Note: the PDK is modified. The flow below ran on ASAP7 with modified .lib files, in which the cells' delays, pin capacitances and power were randomly rescaled. The results are therefore not those of the original ASAP7. The other PDK files (.lef, .gds, wire RC) are unchanged.

<file path="config.mk">
export PLATFORM = asap7
export DESIGN_NAME = usb_rx_bit_timer
export DESIGN_NICKNAME = d
export VERILOG_FILES = /design/src/rtl/usb_rx_pkg.sv /design/src/rtl/flex_counter.sv /design/src/rtl/usb_rx_bit_timer.sv
export SDC_FILE = /design/constraint.sdc
export NUM_CORES = 1
export LEC_CHECK = 0
export ABC_AREA = 1
export CAP_MARGIN = 20
export CORE_UTILIZATION = 40
export CORNER = TC
export CTS_BUF_LIST = BUFx16f_ASAP7_75t_R
export DETAILED_ROUTE_END_ITERATION = 7
export DONT_BUFFER_PORTS = 1
export PLACE_DENSITY = 0.56
export SYNTH_ARGS = -nofsm -noshare
export SYNTH_HDL_FRONTEND = slang
export SYNTH_SLANG_ARGS = --single-unit
export TC_NLDM_LIB_FILES = /design/modified/asap7sc7p5t_AO_RVT_TT_nldm_211120.lib /design/modified/asap7sc7p5t_INVBUF_RVT_TT_nldm_220122.lib /design/modified/asap7sc7p5t_OA_RVT_TT_nldm_211120.lib /design/modified/asap7sc7p5t_SIMPLE_RVT_TT_nldm_211120.lib /design/modified/asap7sc7p5t_SEQ_RVT_TT_nldm_220123.lib
</file>
<file path="constraint.sdc">
# times in ps, capacitances in fF
create_clock -name clk -period 170 [get_ports clk]
set_input_delay 8.5 -clock clk [delete_from_list [all_inputs] [get_ports clk]]
set_output_delay 8.5 -clock clk [all_outputs]
set_load 3 [all_outputs]
</file>
<file path="src/rtl/usb_rx_pkg.sv">
// Shared constants for the USB receive path: default bit timing and derived counter widths.
package usb_rx_pkg;

  localparam int USB_OVERSAMPLE    = 8;
  localparam int USB_SAMPLE_PT     = 3;
  localparam int USB_BITS_PER_BYTE = 8;
  localparam int USB_MAX_RUN       = 7;

  localparam int PHASE_W = $clog2(USB_OVERSAMPLE);
  localparam int BIT_W   = $clog2(USB_BITS_PER_BYTE);

  // Width needed to hold a run count that saturates at max_run.
  function automatic int run_width(input int max_run);
    return (max_run < 1) ? 1 : $clog2(max_run + 1);
  endfunction

endpackage

</file>
<file path="src/rtl/flex_counter.sv">
// Generic wrapping counter: counts 0..rollover_val-1 on count_enable, registered pulse on wrap.
module flex_counter #(
  parameter int NUM_BITS = 3
) (
  input  logic                clk,
  input  logic                n_rst,
  input  logic                clear,
  input  logic                count_enable,
  input  logic [NUM_BITS:0]   rollover_val,
  output logic [NUM_BITS-1:0] count_out,
  output logic                rollover_flag
);

  logic at_last;

  assign at_last = ({1'b0, count_out} == (rollover_val - (NUM_BITS+1)'(1)));

  always_ff @(posedge clk or negedge n_rst) begin
    if (!n_rst) begin
      count_out     <= '0;
      rollover_flag <= 1'b0;
    end else if (clear) begin
      count_out     <= '0;
      rollover_flag <= 1'b0;
    end else if (count_enable) begin
      if (at_last) begin
        count_out     <= '0;
        rollover_flag <= 1'b1;
      end else begin
        count_out     <= count_out + NUM_BITS'(1);
        rollover_flag <= 1'b0;
      end
    end else begin
      rollover_flag <= 1'b0;
    end
  end

endmodule

</file>
<file path="src/rtl/usb_rx_bit_timer.sv">
// USB RX bit timer: edge-resynchronised phase counter, sample strobe, byte counting and
// detection of over-long runs without transitions.
module usb_rx_bit_timer
  import usb_rx_pkg::*;
#(
  parameter int OVERSAMPLE    = USB_OVERSAMPLE,
  parameter int SAMPLE_PT     = USB_SAMPLE_PT,
  parameter int BITS_PER_BYTE = USB_BITS_PER_BYTE,
  parameter int MAX_RUN       = USB_MAX_RUN,
  parameter int RESYNC_EN     = 1
) (
  input  logic                             clk,
  input  logic                             n_rst,
  input  logic                             d_edge,
  input  logic                             rcving,
  input  logic                             stuff_skip,
  output logic                             shift_enable,
  output logic                             byte_received,
  output logic [$clog2(BITS_PER_BYTE)-1:0] bit_cnt,
  output logic                             run_err
);

  localparam int PW = $clog2(OVERSAMPLE);
  localparam int BW = $clog2(BITS_PER_BYTE);
  localparam int RW = run_width(MAX_RUN);

  if (SAMPLE_PT >= OVERSAMPLE) begin : g_bad_sample_pt
    $error("usb_rx_bit_timer: SAMPLE_PT must be below OVERSAMPLE");
  end
  if (OVERSAMPLE < 4) begin : g_bad_oversample
    $error("usb_rx_bit_timer: OVERSAMPLE must be at least 4");
  end
  if (BITS_PER_BYTE < 2) begin : g_bad_bits_per_byte
    $error("usb_rx_bit_timer: BITS_PER_BYTE must be at least 2");
  end
  if (MAX_RUN < 1) begin : g_bad_max_run
    $error("usb_rx_bit_timer: MAX_RUN must be at least 1");
  end

  logic [PW-1:0] phase_q;
  logic [RW-1:0] run_q;
  logic          sample_cycle;
  logic          wrap;
  logic          resync;

  assign sample_cycle = rcving && (phase_q == PW'(SAMPLE_PT));
  assign wrap         = (phase_q == PW'(OVERSAMPLE - 1));
  assign resync       = d_edge && (RESYNC_EN != 0);

  // Gated by n_rst so the strobe stays low during reset even when SAMPLE_PT is 0.
  assign shift_enable = n_rst && sample_cycle && !stuff_skip;

  // The edge cycle counts as phase 0, so the cycle after an edge is phase 1.
  always_ff @(posedge clk or negedge n_rst) begin
    if (!n_rst) begin
      phase_q <= '0;
    end else if (!rcving) begin
      phase_q <= '0;
    end else if (resync) begin
      phase_q <= PW'(1);
    end else if (wrap) begin
      phase_q <= '0;
    end else begin
      phase_q <= phase_q + PW'(1);
    end
  end

  // Run count saturates at MAX_RUN; run_err is sticky for the rest of the packet.
  always_ff @(posedge clk or negedge n_rst) begin
    if (!n_rst) begin
      run_q   <= '0;
      run_err <= 1'b0;
    end else if (!rcving) begin
      run_q   <= '0;
      run_err <= 1'b0;
    end else if (d_edge) begin
      run_q   <= '0;
    end else if (wrap) begin
      if (run_q != RW'(MAX_RUN)) begin
        run_q <= run_q + RW'(1);
      end
      if (run_q == RW'(MAX_RUN - 1)) begin
        run_err <= 1'b1;
      end
    end
  end

  flex_counter #(
    .NUM_BITS(BW)
  ) u_bit_counter (
    .clk          (clk),
    .n_rst        (n_rst),
    .clear        (!rcving),
    .count_enable (shift_enable),
    .rollover_val ((BW+1)'(BITS_PER_BYTE)),
    .count_out    (bit_cnt),
    .rollover_flag(byte_received)
  );

endmodule

</file>
<file path="asap7_excerpts/config.mk">
# Excerpt of asap7/config.mk
# The design's config.mk overrides what is set with ?=.
export DONT_USE_CELLS          = *x1p*_ASAP7* *xp*_ASAP7*
export DONT_USE_CELLS          += SDF* ICG*
export MIN_ROUTING_LAYER       ?= M2
export MIN_CLK_ROUTING_LAYER   ?= M4
export MAX_ROUTING_LAYER       ?= M7
</file>
<file path="asap7_excerpts/tech.lef">
# Excerpt of asap7/lef/asap7_tech_1x_201209.lef
LAYER M2
  TYPE ROUTING ;
  DIRECTION HORIZONTAL ;
  WIDTH 0.018 ;
  PITCH 0.045 0.036 ;
END M2
LAYER M3
  TYPE ROUTING ;
  DIRECTION VERTICAL ;
  PITCH 0.036 ;
  WIDTH 0.018 ;
END M3
LAYER M4
  TYPE ROUTING ;
  DIRECTION HORIZONTAL ;
  PITCH 0.048 ;
  WIDTH 0.024 ;
END M4
LAYER M5
  TYPE ROUTING ;
  DIRECTION VERTICAL ;
  PITCH 0.048 ;
  WIDTH 0.024 ;
END M5
LAYER M6
  TYPE ROUTING ;
  DIRECTION HORIZONTAL ;
  PITCH 0.064 ;
  WIDTH 0.032 ;
END M6
LAYER M7
  TYPE ROUTING ;
  DIRECTION VERTICAL ;
  PITCH 0.064 ;
  WIDTH 0.032 ;
  TYPE ROUTING ;
  DIRECTION VERTICAL ;
END M7
# Excerpt of asap7/lef/asap7sc7p5t_28_R_1x_220121a.lef
SITE asap7sc7p5t
  CLASS CORE ;
  SIZE 0.054 BY 0.270 ;
END asap7sc7p5t
</file>
<file path="asap7_excerpts/setRC.tcl">
# Excerpt of asap7/setRC.tcl
# Resistance in kohm and capacitance in fF, per um of wire. Final timing uses extracted values instead.
set_layer_rc -layer M2 -resistance 4.62311E-02 -capacitance 1.84542E-01
set_layer_rc -layer M3 -resistance 3.63251E-02 -capacitance 1.53955E-01
set_layer_rc -layer M4 -resistance 2.03083E-02 -capacitance 1.89434E-01
set_layer_rc -layer M5 -resistance 1.93005E-02 -capacitance 1.71593E-01
set_layer_rc -layer M6 -resistance 1.18619E-02 -capacitance 1.76146E-01
set_layer_rc -layer M7 -resistance 1.25311E-02 -capacitance 1.47030E-01
set_wire_rc -signal -resistance 3.23151E-02 -capacitance 1.73323E-01
set_wire_rc -clock -resistance 5.13971E-02 -capacitance 1.44549E-01
</file>
<file path="asap7_excerpts/modified/cells.lib">
/* modified .lib (not the original values) */
/* An excerpt, not the whole library; the values are the modified ones that the flow read. Cells:
   for some kinds of gate, the type with the most instances after synthesis (run 1). It also covers
   part of the worst setup path after synthesis (run 1). Some of that path's arcs have their delay
   table, with only the index points near the path's slews and loads. Further tables are examples,
   with their first few index points only. Units and nominal conditions, the same in each file, are
   given once. Other cells, attributes and tables are omitted. */
/* /design/modified/asap7sc7p5t_AO_RVT_TT_nldm_211120.lib (modified) */
library (asap7sc7p5t_AO_RVT_TT_nldm_211120) {
  delay_model : table_lookup;
  capacitive_load_unit (1,ff);
  leakage_power_unit : "1pW";
  time_unit : "1ps";
  voltage_unit : "1V";
  nom_voltage : 0.7;
  lu_table_template (delay_template_7x7_x1) {
    variable_1 : input_net_transition;
    variable_2 : total_output_net_capacitance;
  }
  power_lut_template (power_template_7x7_x1) {
    variable_1 : input_transition_time;
    variable_2 : total_output_net_capacitance;
  }
  cell (AOI21x1_ASAP7_75t_R) {
    area : 0.11664;
    leakage_power () {
      value : 330.093;
    }
    pin (Y) {
      direction : output;
      function : "(!A1 * !B) + (!A2 * !B)";
      timing () {
        related_pin : "A1";
        timing_sense : negative_unate;
        timing_type : combinational;
        cell_rise (delay_template_7x7_x1) {
          index_1 ("5, 10, 20");
          index_2 ("0.36, 0.72, 1.44");
          values ( \
            "5.01663, 5.95481, 7.75749", \
            "5.78237, 6.71165, 8.52512", \
            "6.9249, 8.04358, 10.0588" \
          );
        }
      }
      internal_power () {
        related_pin : "B";
        when : "(!A1 * !A2)";
        rise_power (power_template_7x7_x1) {
          index_1 ("5, 10");
          index_2 ("0.36, 0.72, 1.44");
          values ( \
            "0.210535, 0.213811, 0.217809", \
            "0.205767, 0.209841, 0.213527" \
          );
        }
      }
    }
    pin (A1) {
      direction : input;
      capacitance : 1.20152;
      rise_capacitance : 1.18674;
      fall_capacitance : 1.20152;
    }
    pin (A2) {
      direction : input;
      capacitance : 1.04035;
      rise_capacitance : 1.04035;
      fall_capacitance : 1.03946;
    }
    pin (B) {
      direction : input;
      capacitance : 1.22512;
      rise_capacitance : 1.22512;
      fall_capacitance : 1.22299;
    }
  }
}
/* /design/modified/asap7sc7p5t_INVBUF_RVT_TT_nldm_220122.lib (modified) */
library (asap7sc7p5t_INVBUF_RVT_TT_nldm_211120) {
  lu_table_template (delay_template_7x7_x1) {
    variable_1 : input_net_transition;
    variable_2 : total_output_net_capacitance;
  }
  cell (INVx1_ASAP7_75t_R) {
    area : 0.04374;
    leakage_power () {
      value : 74.6918;
    }
    pin (Y) {
      direction : output;
      function : "!A";
      timing () {
        related_pin : "A";
        timing_sense : negative_unate;
        timing_type : combinational;
        cell_rise (delay_template_7x7_x1) {
          index_1 ("5, 10");
          index_2 ("0.72, 1.44, 2.88");
          values ( \
            "4.28243, 6.10158, 9.65681", \
            "5.3936, 7.20186, 10.734" \
          );
        }
      }
    }
    pin (A) {
      direction : input;
      capacitance : 0.818305;
      rise_capacitance : 0.818305;
      fall_capacitance : 0.817934;
    }
  }
}
/* /design/modified/asap7sc7p5t_OA_RVT_TT_nldm_211120.lib (modified) */
library (asap7sc7p5t_OA_RVT_TT_nldm_211120) {
  lu_table_template (delay_template_7x7_x1) {
    variable_1 : input_net_transition;
    variable_2 : total_output_net_capacitance;
  }
  cell (OA21x2_ASAP7_75t_R) {
    area : 0.10206;
    pin (Y) {
      direction : output;
      function : "(A1 * B) + (A2 * B)";
      timing () {
        related_pin : "A1";
        timing_sense : positive_unate;
        timing_type : combinational;
        cell_rise (delay_template_7x7_x1) {
          index_1 ("10, 20");
          index_2 ("1.44, 2.88, 5.76");
          values ( \
            "11.9523, 13.9003, 17.2793", \
            "13.702, 15.6203, 19.0053" \
          );
        }
      }
    }
    pin (A1) {
      direction : input;
      capacitance : 0.626793;
      rise_capacitance : 0.618274;
      fall_capacitance : 0.626793;
    }
    pin (A2) {
      direction : input;
      capacitance : 0.660927;
      rise_capacitance : 0.659834;
      fall_capacitance : 0.660927;
    }
    pin (B) {
      direction : input;
      capacitance : 0.647099;
      rise_capacitance : 0.647099;
      fall_capacitance : 0.638575;
    }
  }
  cell (OAI22x1_ASAP7_75t_R) {
    area : 0.1458;
    leakage_power () {
      value : 360.685;
    }
    pin (Y) {
      direction : output;
      function : "(!A1 * !A2) + (!B1 * !B2)";
    }
    pin (A1) {
      direction : input;
      capacitance : 1.20941;
      rise_capacitance : 1.19127;
      fall_capacitance : 1.20941;
    }
    pin (A2) {
      direction : input;
      capacitance : 1.36527;
      rise_capacitance : 1.36527;
      fall_capacitance : 1.36311;
    }
    pin (B1) {
      direction : input;
      capacitance : 1.10599;
      rise_capacitance : 1.10409;
      fall_capacitance : 1.10599;
    }
    pin (B2) {
      direction : input;
      capacitance : 1.26762;
      rise_capacitance : 1.26762;
      fall_capacitance : 1.25012;
    }
  }
}
/* /design/modified/asap7sc7p5t_SIMPLE_RVT_TT_nldm_211120.lib (modified) */
library (asap7sc7p5t_SIMPLE_RVT_TT_nldm_211120) {
  lu_table_template (delay_template_7x7_x1) {
    variable_1 : input_net_transition;
    variable_2 : total_output_net_capacitance;
  }
  power_lut_template (power_template_7x7_x1) {
    variable_1 : input_transition_time;
    variable_2 : total_output_net_capacitance;
  }
  cell (AND3x1_ASAP7_75t_R) {
    area : 0.08748;
    leakage_power () {
      value : 233.763;
    }
    pin (Y) {
      direction : output;
      function : "(A * B * C)";
      timing () {
        related_pin : "A";
        timing_sense : positive_unate;
        timing_type : combinational;
        cell_rise (delay_template_7x7_x1) {
          index_1 ("5, 10");
          index_2 ("0.72, 1.44");
          values ( \
            "17.7416, 20.8053", \
            "18.7912, 21.8932" \
          );
        }
      }
    }
    pin (A) {
      direction : input;
      capacitance : 0.760784;
      rise_capacitance : 0.759942;
      fall_capacitance : 0.760784;
    }
    pin (B) {
      direction : input;
      capacitance : 0.713389;
      rise_capacitance : 0.713389;
      fall_capacitance : 0.69802;
    }
    pin (C) {
      direction : input;
      capacitance : 0.712454;
      rise_capacitance : 0.712454;
      fall_capacitance : 0.695667;
    }
  }
  cell (NAND2x1_ASAP7_75t_R) {
    area : 0.08748;
    leakage_power () {
      value : 139.59;
    }
    pin (Y) {
      direction : output;
      function : "(!A) + (!B)";
      timing () {
        related_pin : "A";
        timing_sense : negative_unate;
        timing_type : combinational;
        cell_rise (delay_template_7x7_x1) {
          index_1 ("10, 20");
          index_2 ("1.44, 2.88, 5.76");
          values ( \
            "11.517, 15.8963, 24.6136", \
            "14.2534, 18.687, 27.4038" \
          );
        }
      }
      internal_power () {
        related_pin : "B";
        rise_power (power_template_7x7_x1) {
          index_1 ("5, 10, 20");
          index_2 ("0.72, 1.44");
          values ( \
            "0.149299, 0.155238", \
            "0.143426, 0.148079", \
            "0.137615, 0.141156" \
          );
        }
      }
    }
    pin (A) {
      direction : input;
      capacitance : 0.980281;
      rise_capacitance : 0.980281;
      fall_capacitance : 0.944431;
    }
    pin (B) {
      direction : input;
      capacitance : 0.980428;
      rise_capacitance : 0.978955;
      fall_capacitance : 0.980428;
    }
  }
  cell (NOR2x2_ASAP7_75t_R) {
    area : 0.1458;
    leakage_power () {
      value : 411.956;
    }
    pin (Y) {
      direction : output;
      function : "(!A * !B)";
      timing () {
        related_pin : "A";
        timing_sense : negative_unate;
        timing_type : combinational;
        cell_rise (delay_template_7x7_x1) {
          index_1 ("5, 10, 20");
          index_2 ("1.44, 2.88, 5.76");
          values ( \
            "8.765, 11.4532, 16.7422", \
            "10.1667, 12.8723, 18.1877", \
            "12.3776, 15.3997, 20.7553" \
          );
        }
      }
    }
    pin (A) {
      direction : input;
      capacitance : 1.91148;
      rise_capacitance : 1.84401;
      fall_capacitance : 1.91148;
    }
    pin (B) {
      direction : input;
      capacitance : 2.03032;
      rise_capacitance : 2.03032;
      fall_capacitance : 2.02308;
    }
  }
  cell (OR3x1_ASAP7_75t_R) {
    area : 0.08748;
    leakage_power () {
      value : 249.93;
    }
    pin (Y) {
      direction : output;
      function : "(A) + (B) + (C)";
      timing () {
        related_pin : "A";
        timing_sense : positive_unate;
        timing_type : combinational;
        cell_fall (delay_template_7x7_x1) {
          index_1 ("20, 40, 80");
          index_2 ("0.72, 1.44, 2.88, 5.76");
          values ( \
            "17.497, 19.6133, 23.1025, 29.1848", \
            "20.7256, 22.8898, 26.4166, 32.4826", \
            "25.5448, 27.7604, 31.387, 37.6797" \
          );
        }
      }
    }
    pin (A) {
      direction : input;
      capacitance : 0.627;
      rise_capacitance : 0.627;
      fall_capacitance : 0.624777;
    }
    pin (B) {
      direction : input;
      capacitance : 0.586246;
      rise_capacitance : 0.574248;
      fall_capacitance : 0.586246;
    }
    pin (C) {
      direction : input;
      capacitance : 0.586549;
      rise_capacitance : 0.573431;
      fall_capacitance : 0.586549;
    }
  }
  cell (TIEHIx1_ASAP7_75t_R) {
    area : 0.04374;
    leakage_power () {
      value : 1.16619;
    }
    pin (H) {
      direction : output;
      function : "1";
    }
  }
  cell (XNOR2x2_ASAP7_75t_R) {
    area : 0.16038;
    leakage_power () {
      value : 622.092;
    }
    pin (Y) {
      direction : output;
      function : "(A * B) + (!A * !B)";
      timing () {
        related_pin : "A";
        timing_sense : positive_unate;
        timing_type : combinational;
        when : "B";
        cell_rise (delay_template_7x7_x1) {
          index_1 ("5, 10, 20");
          index_2 ("1.44, 2.88");
          values ( \
            "16.0878, 18.8028", \
            "16.936, 19.6507", \
            "18.5876, 21.2933" \
          );
        }
      }
    }
    pin (A) {
      direction : input;
      capacitance : 0.953202;
      rise_capacitance : 0.949025;
      fall_capacitance : 0.953202;
    }
    pin (B) {
      direction : input;
      capacitance : 0.921541;
      rise_capacitance : 0.921541;
      fall_capacitance : 0.819055;
    }
  }
}
/* /design/modified/asap7sc7p5t_SEQ_RVT_TT_nldm_220123.lib (modified) */
library (asap7sc7p5t_SEQ_RVT_TT_nldm_220123) {
  lu_table_template (delay_template_7x7) {
    variable_1 : input_net_transition;
    variable_2 : total_output_net_capacitance;
  }
  power_lut_template (passive_power_template_7x1) {
    variable_1 : input_transition_time;
  }
  cell (DFFASRHQNx1_ASAP7_75t_R) {
    area : 0.37908;
    leakage_power () {
      value : 470.345;
    }
    pin (QN) {
      direction : output;
      function : "IQN";
      timing () {
        related_pin : "CLK";
        timing_sense : non_unate;
        timing_type : rising_edge;
        cell_fall (delay_template_7x7) {
          index_1 ("5, 10, 20");
          index_2 ("1.44, 2.88, 5.76");
          values ( \
            "44.7624, 51.7564, 62.0969", \
            "46.0906, 53.088, 63.4284", \
            "48.677, 55.6758, 66.018" \
          );
        }
      }
    }
    pin (CLK) {
      direction : input;
      capacitance : 0.638801;
      rise_capacitance : 0.638801;
      fall_capacitance : 0.636312;
      internal_power () {
        when : "(!D * !RESETN * !SETN * !QN)";
        rise_power (passive_power_template_7x1) {
          index_1 ("5, 10");
          values ( \
            "0.240313, 0.237697" \
          );
        }
      }
    }
    pin (D) {
      direction : input;
      capacitance : 0.775117;
      rise_capacitance : 0.775117;
      fall_capacitance : 0.771082;
    }
    pin (RESETN) {
      direction : input;
      capacitance : 1.02091;
      rise_capacitance : 1.02091;
      fall_capacitance : 1.01751;
    }
    pin (SETN) {
      direction : input;
      capacitance : 1.48964;
      rise_capacitance : 1.48659;
      fall_capacitance : 1.48964;
    }
    ff (IQN,IQNN) {
      clear : "!SETN";
      clocked_on : "CLK";
      next_state : "!D";
      preset : "!RESETN";
    }
  }
}
</file>
(results with the modified .lib)
# The excerpt's cells in the synthesized netlist (run 1)
[synth_cells_by_type]
columns = ["cell_type", "count", "area_um2"]
rows = [
  ["DFFASRHQNx1", 11, 4.170],
  ["NAND2x1", 10, 0.875],
  ["INVx1", 10, 0.437],
  ["OR3x1", 5, 0.437],
  ["AOI21x1", 4, 0.467],
  ["NOR2x2", 2, 0.292],
  ["OAI22x1", 2, 0.292],
  ["OA21x2", 2, 0.204],
  ["AND3x1", 2, 0.175],
  ["XNOR2x2", 1, 0.160],
  ["TIEHIx1", 1, 0.044],
  ["other types (9)", 14, 1.458],
  ["all cells", 64, 9.010],
]

# Worst setup path after synthesis (run 1), arc by arc
# OpenSTA, ideal clock, no wires.
[synth_path_start]
path_type = "register -> register"
launch_clock_arrival_ps = 0.0
[synth_arcs]
columns = ["cell_type", "arc", "edge_in_out", "input_transition_ps", "fanout", "load_fF", "cell_delay_ps"]
rows = [
  ["DFFASRHQNx1", "CLK->QN", "rise->fall", 0.0, 6, 5.37, 59.4],
  ["OR3x1", "A->Y", "fall->fall", 41.5, 2, 1.56, 23.4],
  ["NAND2x1", "A->Y", "fall->rise", 10.8, 2, 1.88, 13.0],
  ["OA21x2", "A1->Y", "rise->rise", 17.8, 1, 0.78, 12.4],
]
[synth_capture]
arrival_time_ps = 108.2
t_required_ps = 155.9
path_slack_ps = 47.7

(results with the modified .lib)
==> results of run 1 <==
-- report_power, final --
| part | internal [uW] | switching [uW] | total (uW) |
|---|---|---|---|
| clock network | 155 | 45.8 | 200 |
| logic | 10.7 | 18.2 | 28.9 |
| registers | 44.7 | 3.95 | 48.7 |
-- cells by family after synthesis --
family	Yosys count	synth area share, %
buffers and inverters	13	6.96
AND/OR/NAND/NOR	25	26.9
other	1	0.485
AO/OA/AOI/OAI	13	17.6
XOR/XNOR	1	1.78
flip-flops	11	46.3
-- metal layers --
layer / up-vias / global-route usage [%] / routed length (um)
M2: 332 / 9.93 / 58
M3: 22 / 8.57 / 69
M6: 0 / 0 / 0
M7: - / 0 / 0
M5: 0 / 1.67 / 5
M1: 231 / - / -
M4: 7 / 2.21 / 11
-- flip-flops by register name, indices dropped and copies added (netlist names) --
| register | cells |
|---|---|
| phase_q | 3 |
| run_err | 1 |
| run_q | 3 |
| u_bit_counter.count_out | 3 |
| u_bit_counter.rollover_flag | 1 |
-- per-stage QoR --
stage	power, uW	hold slack [ps]	std cells	utilization, %	cell area, sq um
after detailed placement	71.9	-7.33	108	48.4	10.4
after CTS	279	0.653	118	55.1	11.9
after global placement	71.8	-7.46	108	48.4	10.4
final	278	1.08	118	55.1	11.9
after floorplan	70.3	-7.79	74	-	9.45
after global routing	283	1.98	118	55.1	11.9
-- worst min path at each step --
stage                                                   to  slack (ps)  cells after the start
finish                                 run_err$_DFFE_PN0P_           1                      4
global route                           run_err$_DFFE_PN0P_           2                      4
CTS                                    run_err$_DFFE_PN0P_         0.7                      4
detailed placement  u_bit_counter.count_out[1]$_DFFE_PN0P_          -7                      0
global placement    u_bit_counter.count_out[1]$_DFFE_PN0P_          -7                      0
floorplan                             phase_q[0]$_DFF_PN0_          -8                      0
-- area by class of cell --
type | count | area, sq um
Clock buffer | 3 | 0.962
Clock inverter | 1 | 0.0437
Fill cell | 115 | 9.68
Inverter | 13 | 0.627
Multi-Input combinational cell | 39 | 4.17
Sequential cell | 11 | 4.17
Tap cell | 34 | 0.991
Tie cell | 11 | 0.481
Timing Repair Buffer | 6 | 0.437
-- synthesized netlist by cell type --
cell type    count
DFFASRHQNx1     11
INVx1           10
NAND2x1         10
OR3x1            5
AOI21x1          4
AND3x1           2
AO21x1           2
INVx2            2
NOR2x2           2
OA21x2           2
OAI21x1          2
OAI22x1          2
OR2x2            2
OR3x2            2
INVx3            1
NOR2x1           1
OA31x2           1
OR2x6            1
TIEHIx1          1
XNOR2x2          1
-- layout by cell type, fill, tap and decap left out, drive strengths merged --
cell,instances
DFFASRHQN,11
AOI21,4
OA31,1
OA21,2
AND3,2
XNOR2,1
OAI22,2
BUF,9
NAND2,10
OR3,7
OR2,3
INV,14
OAI21,2
AO21,2
NOR2,3
TIEHI,11
-- worst max-delay path, cell delays in order, from the launching register on --
cell         delay (ps)
DFFASRHQNx1          54
OR2x6                20
OR3x2                27
INVx1                13
-- what timing repair did --
item,CTS,global route
resized for setup,0,0
hold buffers,6,0
hold endpoints to repair,18,0
==> qor.csv, run 1 <==
metric,value,unit
core-area,21.6,sq um
r2r-end,run_q[0]$_DFFE_PN0P_,
ctsLongestPathBuffers,2,
postCtsSetupRepairBufs,0,
nets,90,
first_pass_iters,2,
cp-start-kind,flip-flop,
gp_congestion,0.462,
totalWireLength,145,um
tightest_slew,52.5,ps
crit_type,flip-flop to primary output,
status,"finished, final reports clean",
max_slew_margin,83.6,%
r2r_start,run_q[0]$_DFFE_PN0P_,
num_io_pins,11,
setup_slack,24.8,ps
maxSlewViolCount,0,
cts_made_buffers,3,
cts_tree,done,
arrival,137,ps
die_x,6.75,um
ir_drop,16.7,mV
die_h,6.75,um
rows,17,
clk_pin_slew,5,ps
crit_path_end_kind,primary output,
clock_latency,21,ps
yosys_warnings,1,
grt_use_total,4.53,%
grt_pass1_wl,249,um
fin_setup_tns,0,ps
grt_start_max_net_pins,12,
rsz0062_at_grt,no,
pwr_density_cell,23400,nW/um^2
cap_violations,0,
cts_sinks,11,
ff2ff_path_depth,3,
finalHoldViolations,0,
hold_path_class,primary input to flip-flop,
ys_seq_area_share,46.3,%
ant_nets,0,
vias,592,
worstPathMaxFanout,5,
clock_skew,1.27,ps
root_buffer,BUFx16f,
ys_seq_elements,11,
drc_errors,0,
avgViaCountPerCell,5.02,
start_util,41.8,%
wl_per_cell,1.23,um
ys_top_cells_by_area,"DFFASRHQNx1 (46%), NAND2x1 (9.7%), AOI21x1 (5.2%), INVx1 (4.9%), OR3x1 (4.9%)",
netlist_instances,64,
cp-endpoint,shift_enable,
diodes,0,
setup_viol,0,
cts_htree_levels,1,
syn-cell-area,9.01,sq um
drive_gt1_share,27.4,%
cp-startpoint,phase_q[0]$_DFF_PN0_,
area_delta_synth_final,31.9,%
cp.required,162,ps
overflow,0,
hp-start,d_edge,
fin_crit_sh,85.4,%
rrSetupSlack,42,ps
die-area,45.5,sq um
ys_types,20,
grt_pass1_vias,598,
yosysTopAreaCell,DFFASRHQNx1,
pre_cts_slack,43.4,ps
synth_top_area_share,46.3,%
drt_iter0_drc,2,
hpwl,108,um
avgSynthCellArea,0.141,sq um
clock.fmax,6890,MHz
leakage,0.0179,uW
period_minus_slack,145,ps
port-buffer-count,0,
Note: power is estimated with default switching activity, not from simulation.
==> run 2: changes to the inputs <==
--- a/config.mk
+++ b/config.mk
@@ -15,5 +15,7 @@
 export PLACE_DENSITY = 0.56
 export SYNTH_ARGS = -nofsm -noshare
 export SYNTH_HDL_FRONTEND = slang
+export SYNTH_HIERARCHICAL = 1
+export SYNTH_MINIMUM_KEEP_SIZE = 0
 export SYNTH_SLANG_ARGS = --single-unit
 export TC_NLDM_LIB_FILES = /design/modified/asap7sc7p5t_AO_RVT_TT_nldm_211120.lib /design/modified/asap7sc7p5t_INVBUF_RVT_TT_nldm_220122.lib /design/modified/asap7sc7p5t_OA_RVT_TT_nldm_211120.lib /design/modified/asap7sc7p5t_SIMPLE_RVT_TT_nldm_211120.lib /design/modified/asap7sc7p5t_SEQ_RVT_TT_nldm_220123.lib
(results with the modified .lib)
==> qor.csv, run 2 <==
metric,value,unit
status,"finished, final reports clean",
root_buffer,BUFx16f,
worstPathMaxFanout,4,
power.internal,203,uW
totalWireLength,185,um
cap_violations,0,
diodes,0,
power.share.clock,75.7,%
setup_viol,0,
cts_tree,done,
ctsResizeCount,0,
busiest_layer,M2,
yosys_warnings,33,
ys_top_cells_by_area,"DFFASRHQNx1 (37%), NAND2x1 (9.3%), AOI21x1 (7.3%), OAI21x1 (6.2%), INVx1 (5.4%)",
leakage,0.0264,uW
grt_use_total,4.83,%
hpwl,144,um
tightest_slew,52.6,ps
ant_nets,0,
finalHoldViolations,0,
grt_pass1_wl,312,um
vias,805,
ctsLongestPathBuffers,2,
core-area,26.9,sq um
netlist_instances,90,
wl_m3,85,um
rrSetupSlack,2,ps
clock.fmax,5960,MHz
wl_m4,20,um
maxSlewViolCount,0,
ys_types,20,
rows,19,
first_pass_iters,3,
drt_iter0_drc,18,
hold_path_class,primary input to flip-flop,
m2_length,76,um
ys_top_cells_by_count,"INVx1 (14), NAND2x1 (12), DFFASRHQNx1 (11)",
nets,135,
power.switching,63.3,uW
wl_per_cell,1.11,um
crit_type,flip-flop to flip-flop,
drive_gt1_share,28.7,%
synth_top_area_share,37.0,%
crit_path_end_kind,flip-flop,
cts_htree_levels,1,
top_regs,"phase_q (3), run_q (3), u_bit_counter/count_out (3)",
gp_congestion,0.494,
die_h,7.30,um
period_minus_slack,168,ps
grt_use_m3,7.95,%
fin_crit_sh,98.7,%
ys_seq_area_share,37.0,%
rsz0062_at_grt,yes,
yosysMostFrequentCell,INVx1,
area_delta_synth_final,37.4,%
cts_sinks,11,
die-area,53.3,sq um
clk_pin_slew,5,ps
max_slew_margin,83.6,%
combPwrFrac,8.7,%
ys_seq_elements,11,
yosysTopAreaCell,DFFASRHQNx1,
cp.required,177,ps
avgViaCountPerCell,4.82,
power,267,uW
pwr_density_cell,17200,nW/um^2
p_seq_share,15.6,%
drc_errors,0,
port-buffer-count,0,
clock_skew,1.00,ps
grt_pass1_vias,734,
layout_commonest_cell,INVx1,
synth-main-ff-cell,DFFASRHQNx1,
fill_cells,148,
cp_slowest_stage_delay,48,ps
clock_latency,21,ps
crit_path_top_delay_cell,DFFASRHQNx1,
syn-cell-area,11.3,sq um
final_core_util,57.6,%
overflow,0,
use_m2,11.3,%
grt_start_max_net_pins,12,
m4_usage,3.09,%
die_x,7.30,um
switching_share,23.7,%
arrival,175,ps
ir_drop,11.2,mV
async_flop_share,100,%
layout_common_cells,"INVx1 (14), TIEHIx1 (13), TIELOx1 (12), NAND2x1 (11), DFFASRHQNx1 (11)",
cts_made_buffers,3,
avgSynthCellArea,0.125,sq um
start_util,41.9,%
cp-start-kind,flip-flop,
num_io_pins,11,
path_cells,NOR2x1 > AND4x2 > NAND2x2 > AO21x1 > NOR2x1 > OAI21x1 > NAND2x2,
==> run 2: cell types whose count changed after synthesis, moves of 2 or more <==
cell	previous run	this run
NOR2x1	1	7
OR2x2	2	6
AOI21x1	4	7
OA21x2	2	5
OAI21x1	2	6
NAND2x2	0	4
NAND2x1	10	12
INVx2	2	0
INVx1	10	14
NOR2x2	2	0
AND3x1	2	0
==> run 2: timing repair <==
action | CTS | global route
setup buffers | 0 | 1
hold buffers | 6 | 0
endpoints found under the setup margin | 0 | 1
hold endpoints to repair | 14 | 0
==> run 2: kinds of logic (layout without fill, tap and decap cells) <==
| family | Yosys count | after routing | share of synthesized area, % |
|---|---|---|---|
| and+or+nand+nor | 38 | 38 | 32.5 |
| DFF | 11 | 11 | 37.0 |
| buffers and inverters | 16 | 33 | 6.87 |
| other | 3 | 25 | 1.17 |
| AOI/OAI and AO/OA | 22 | 22 | 22.4 |
==> run 2: layout make-up <==
class | count | area (sq um) | share of cell area (%)
timing repair buffer | 13 | 1.05 | 6.79
tie | 25 | 1.09 | 7.07
inverter | 16 | 0.787 | 5.09
sequential | 11 | 4.17 | 27.0
clock buffer | 3 | 0.962 | 6.22
multi-input combinational | 60 | 6.25 | 40.4
clock inverter | 1 | 0.0437 | 0.283
tap | 38 | 1.11 | 7.16
==> run 2: worst max-delay path, delay by kind of cell (launching register included) <==
kind	cells	cell delay (ps)
DFF	1	48
and+or+nand+nor	5	80
AOI/OAI and AO/OA	2	24
==> run 2: layer usage <==
layer	vias up	part of all wire, %
M1	337	-
M2	437	41
M3	26	46
M4	5	11
M5	0	1.6
M6	0	0
M7	-	0
==> run 2: stage by stage <==
| stage | hold WS (ps) | area (sq um) | setup WS, ps | TNS [ps] | instances |
|---|---|---|---|---|---|
| 2_1_floorplan | -7.79 | 12.3 | -10.7 | -15.6 | 112 |
| 3_3_place_gp | -7.46 | 13.9 | 6.16 | 0 | 156 |
| 3_5_place_dp | -7.44 | 13.9 | 3.93 | 0 | 156 |
| 4_1_cts | 3.99 | 15.4 | 1.88 | 0 | 166 |
| 5_1_grt | 5.66 | 15.5 | -1.82 | -1.82 | 167 |
| 6_report | 3.44 | 15.5 | 2.18 | 0 | 167 |
==> run 2: path summary, 6_finish.rpt <==
kind | startpoint | to | cells past startpoint
worst max-delay path | phase_q[1]$_DFF_PN0_ | u_bit_counter/count_out[1]$_DFFE_PN0P_ | 7
worst min-delay path | d_edge | run_q[2]$_DFFE_PN0P_ | 3
worst max register to register | phase_q[1]$_DFF_PN0_ | u_bit_counter/count_out[1]$_DFFE_PN0P_ | 7
worst min register to register | run_err$_DFFE_PN0P_ | run_err$_DFFE_PN0P_ | 1
max in group asynchronous | n_rst | u_bit_counter/count_out[2]$_DFFE_PN0P_ | 3
min in group asynchronous | n_rst | run_q[1]$_DFFE_PN0P_ | 3
==> run 2: power by group through the flow <==
stage               Clock [uW]  Combinational [uW]  Sequential (uW)
finish                     202                23.2             41.6
global route               206                24.6             41.6
CTS                        203                22.6             41.6
detailed placement           0                17.3             41.9
global placement             0                17.3             41.9
floorplan                    0                14.2             42.3
==> run 3: changes to the inputs <==
==> constraint.sdc (replaced) <==
# times in ps, capacitances in fF
create_clock -name clk -period 180 [get_ports clk]
set_input_delay 9 -clock clk [delete_from_list [all_inputs] [get_ports clk]]
set_output_delay 9 -clock clk [all_outputs]
set_load 3 [all_outputs]
(results with the modified .lib)
==> qor.csv, run 3 (synthesis results as in run 2) <==
metric,value,unit
root_buffer,BUFx16f,
arrival,175,ps
max_slew_margin,83.6,%
die_h,7.30,um
port-buffer-count,0,
leakage,0.0247,uW
drt_iter0_drc,5,
crit_type,flip-flop to flip-flop,
num_io_pins,11,
rows,19,
p_seq_share,15.6,%
power.switching,59.8,uW
grt_start_max_net_pins,12,
cts_made_buffers,3,
tightest_slew,52.5,ps
drive_gt1_share,26.2,%
wl_per_cell,1.14,um
cp-start-kind,flip-flop,
cts_tree,done,
clock.fmax,5950,MHz
combPwrFrac,8.5,%
busiest_layer,M2,
clock_skew,1.06,ps
core-area,26.9,sq um
layout_common_cells,"INVx1 (15), TIEHIx1 (13), TIELOx1 (12), NAND2x1 (11), DFFASRHQNx1 (11)",
hpwl,148,um
layout_commonest_cell,INVx1,
m4_usage,2.52,%
first_pass_iters,2,
use_m2,12.3,%
power.internal,192,uW
grt_use_total,5.22,%
status,"finished, final reports clean",
hold_path_class,primary input to flip-flop,
maxSlewViolCount,0,
area_delta_synth_final,35.0,%
grt_pass1_vias,768,
diodes,0,
pwr_density_cell,16500,nW/um^2
die_x,7.30,um
die-area,53.3,sq um
grt_use_m3,9.06,%
crit_path_end_kind,flip-flop,
top_regs,"phase_q (3), run_q (3), u_bit_counter/count_out (3)",
ant_nets,0,
clk_pin_slew,5,ps
grt_pass1_wl,332,um
nets,132,
cts_htree_levels,1,
placed_area,13.7,sq um
avgViaCountPerCell,4.77,
ir_drop,10.6,mV
totalWireLength,187,um
period_minus_slack,168,ps
fin_area,15.2,sq um
cts_sinks,11,
gp_congestion,0.489,
drc_errors,0,
rsz0062_at_grt,no,
cp.required,187,ps
ctsLongestPathBuffers,2,
power,251,uW
switching_share,23.8,%
fill_cells,160,
vias,782,
fin_crit_sh,93.4,%
clock_latency,21,ps
start_util,41.9,%
overflow,0,
worstPathMaxFanout,4,
power.share.clock,75.9,%
finalHoldViolations,0,
setup_viol,0,
cap_violations,0,
[run 3: changes by cell type in the layout (fill, tap and decap cells not counted), sizes merged]
cell,before,now
BUF,16,13
[run 3: routing by layer]
| layer | vias to the layer above | routed length (um) |
|---|---|---|
| M5 | 0 | 4 |
| M6 | 0 | 0 |
| M2 | 416 | 84 |
| M4 | 6 | 17 |
| M1 | 331 | - |
| M3 | 29 | 80 |
| M7 | - | 0 |
[run 3: path summary, 6_finish.rpt]
kind,slack (ps),end,cells after the start,from
max in group asynchronous,162,run_q[1]$_DFFE_PN0P_,3,n_rst
min in group asynchronous,7,phase_q[1]$_DFF_PN0_,3,n_rst
min,5,run_q[2]$_DFFE_PN0P_,3,d_edge
max reg2reg,12,u_bit_counter/count_out[1]$_DFFE_PN0P_,7,phase_q[1]$_DFF_PN0_
max,12,u_bit_counter/count_out[1]$_DFFE_PN0P_,7,phase_q[1]$_DFF_PN0_
min reg2reg,43,run_err$_DFFE_PN0P_,1,run_err$_DFFE_PN0P_
[run 3: through the flow]
stage | setup WS, ps | instances | hold slack [ps] | setup TNS, ps | utilization (%)
global placement | 15.1 | 154 | -6.92 | 0 | 51.2
global route | 6.17 | 164 | 4.79 | 0 | 56.5
detailed placement | 13.7 | 154 | -6.92 | 0 | 51.2
CTS | 12.0 | 164 | 4.10 | 0 | 56.5
finish | 11.9 | 164 | 4.96 | 0 | 56.5
floorplan | -0.683 | 112 | -7.29 | -0.683 | -
[run 3: power by group through the flow]
| stage | clock (uW) | sequential (uW) | combinational, uW |
|---|---|---|---|
| 2_1_floorplan | 0 | 39.9 | 13.4 |
| 3_3_place_gp | 0 | 39.6 | 16.0 |
| 3_5_place_dp | 0 | 39.6 | 16.0 |
| 4_1_cts | 192 | 39.3 | 21.1 |
| 5_1_grt | 195 | 39.3 | 22.6 |
| 6_report | 191 | 39.2 | 21.4 |
[run 3: worst max-delay path, cell delays in order (launching register included)]
cell	delay, ps
DFFASRHQNx1	48
NOR2x1	18
AND4x2	34
NAND2x2	11
AO21x1	15
NOR2x1	11
OAI21x1	9
NAND2x2	7
[run 3: repair_timing]
action	CTS	global route
setup buffers	0	0
hold buffers	6	0
hold endpoints to repair	14	0
resized for setup	0	0
setup endpoints to repair	0	0
[run 3: area by class of cell]
cell class                      count  area [sq um]  share of cell area (%)
Timing Repair Buffer               10         0.787                    5.18
Tie cell                           25          1.09                    7.20
Clock buffer                        3         0.962                    6.33
Inverter                           16         0.773                    5.09
Clock inverter                      1        0.0437                   0.288
Sequential cell                    11          4.17                    27.4
Multi-Input combinational cell     60          6.25                    41.2
Tap cell                           38          1.11                    7.29
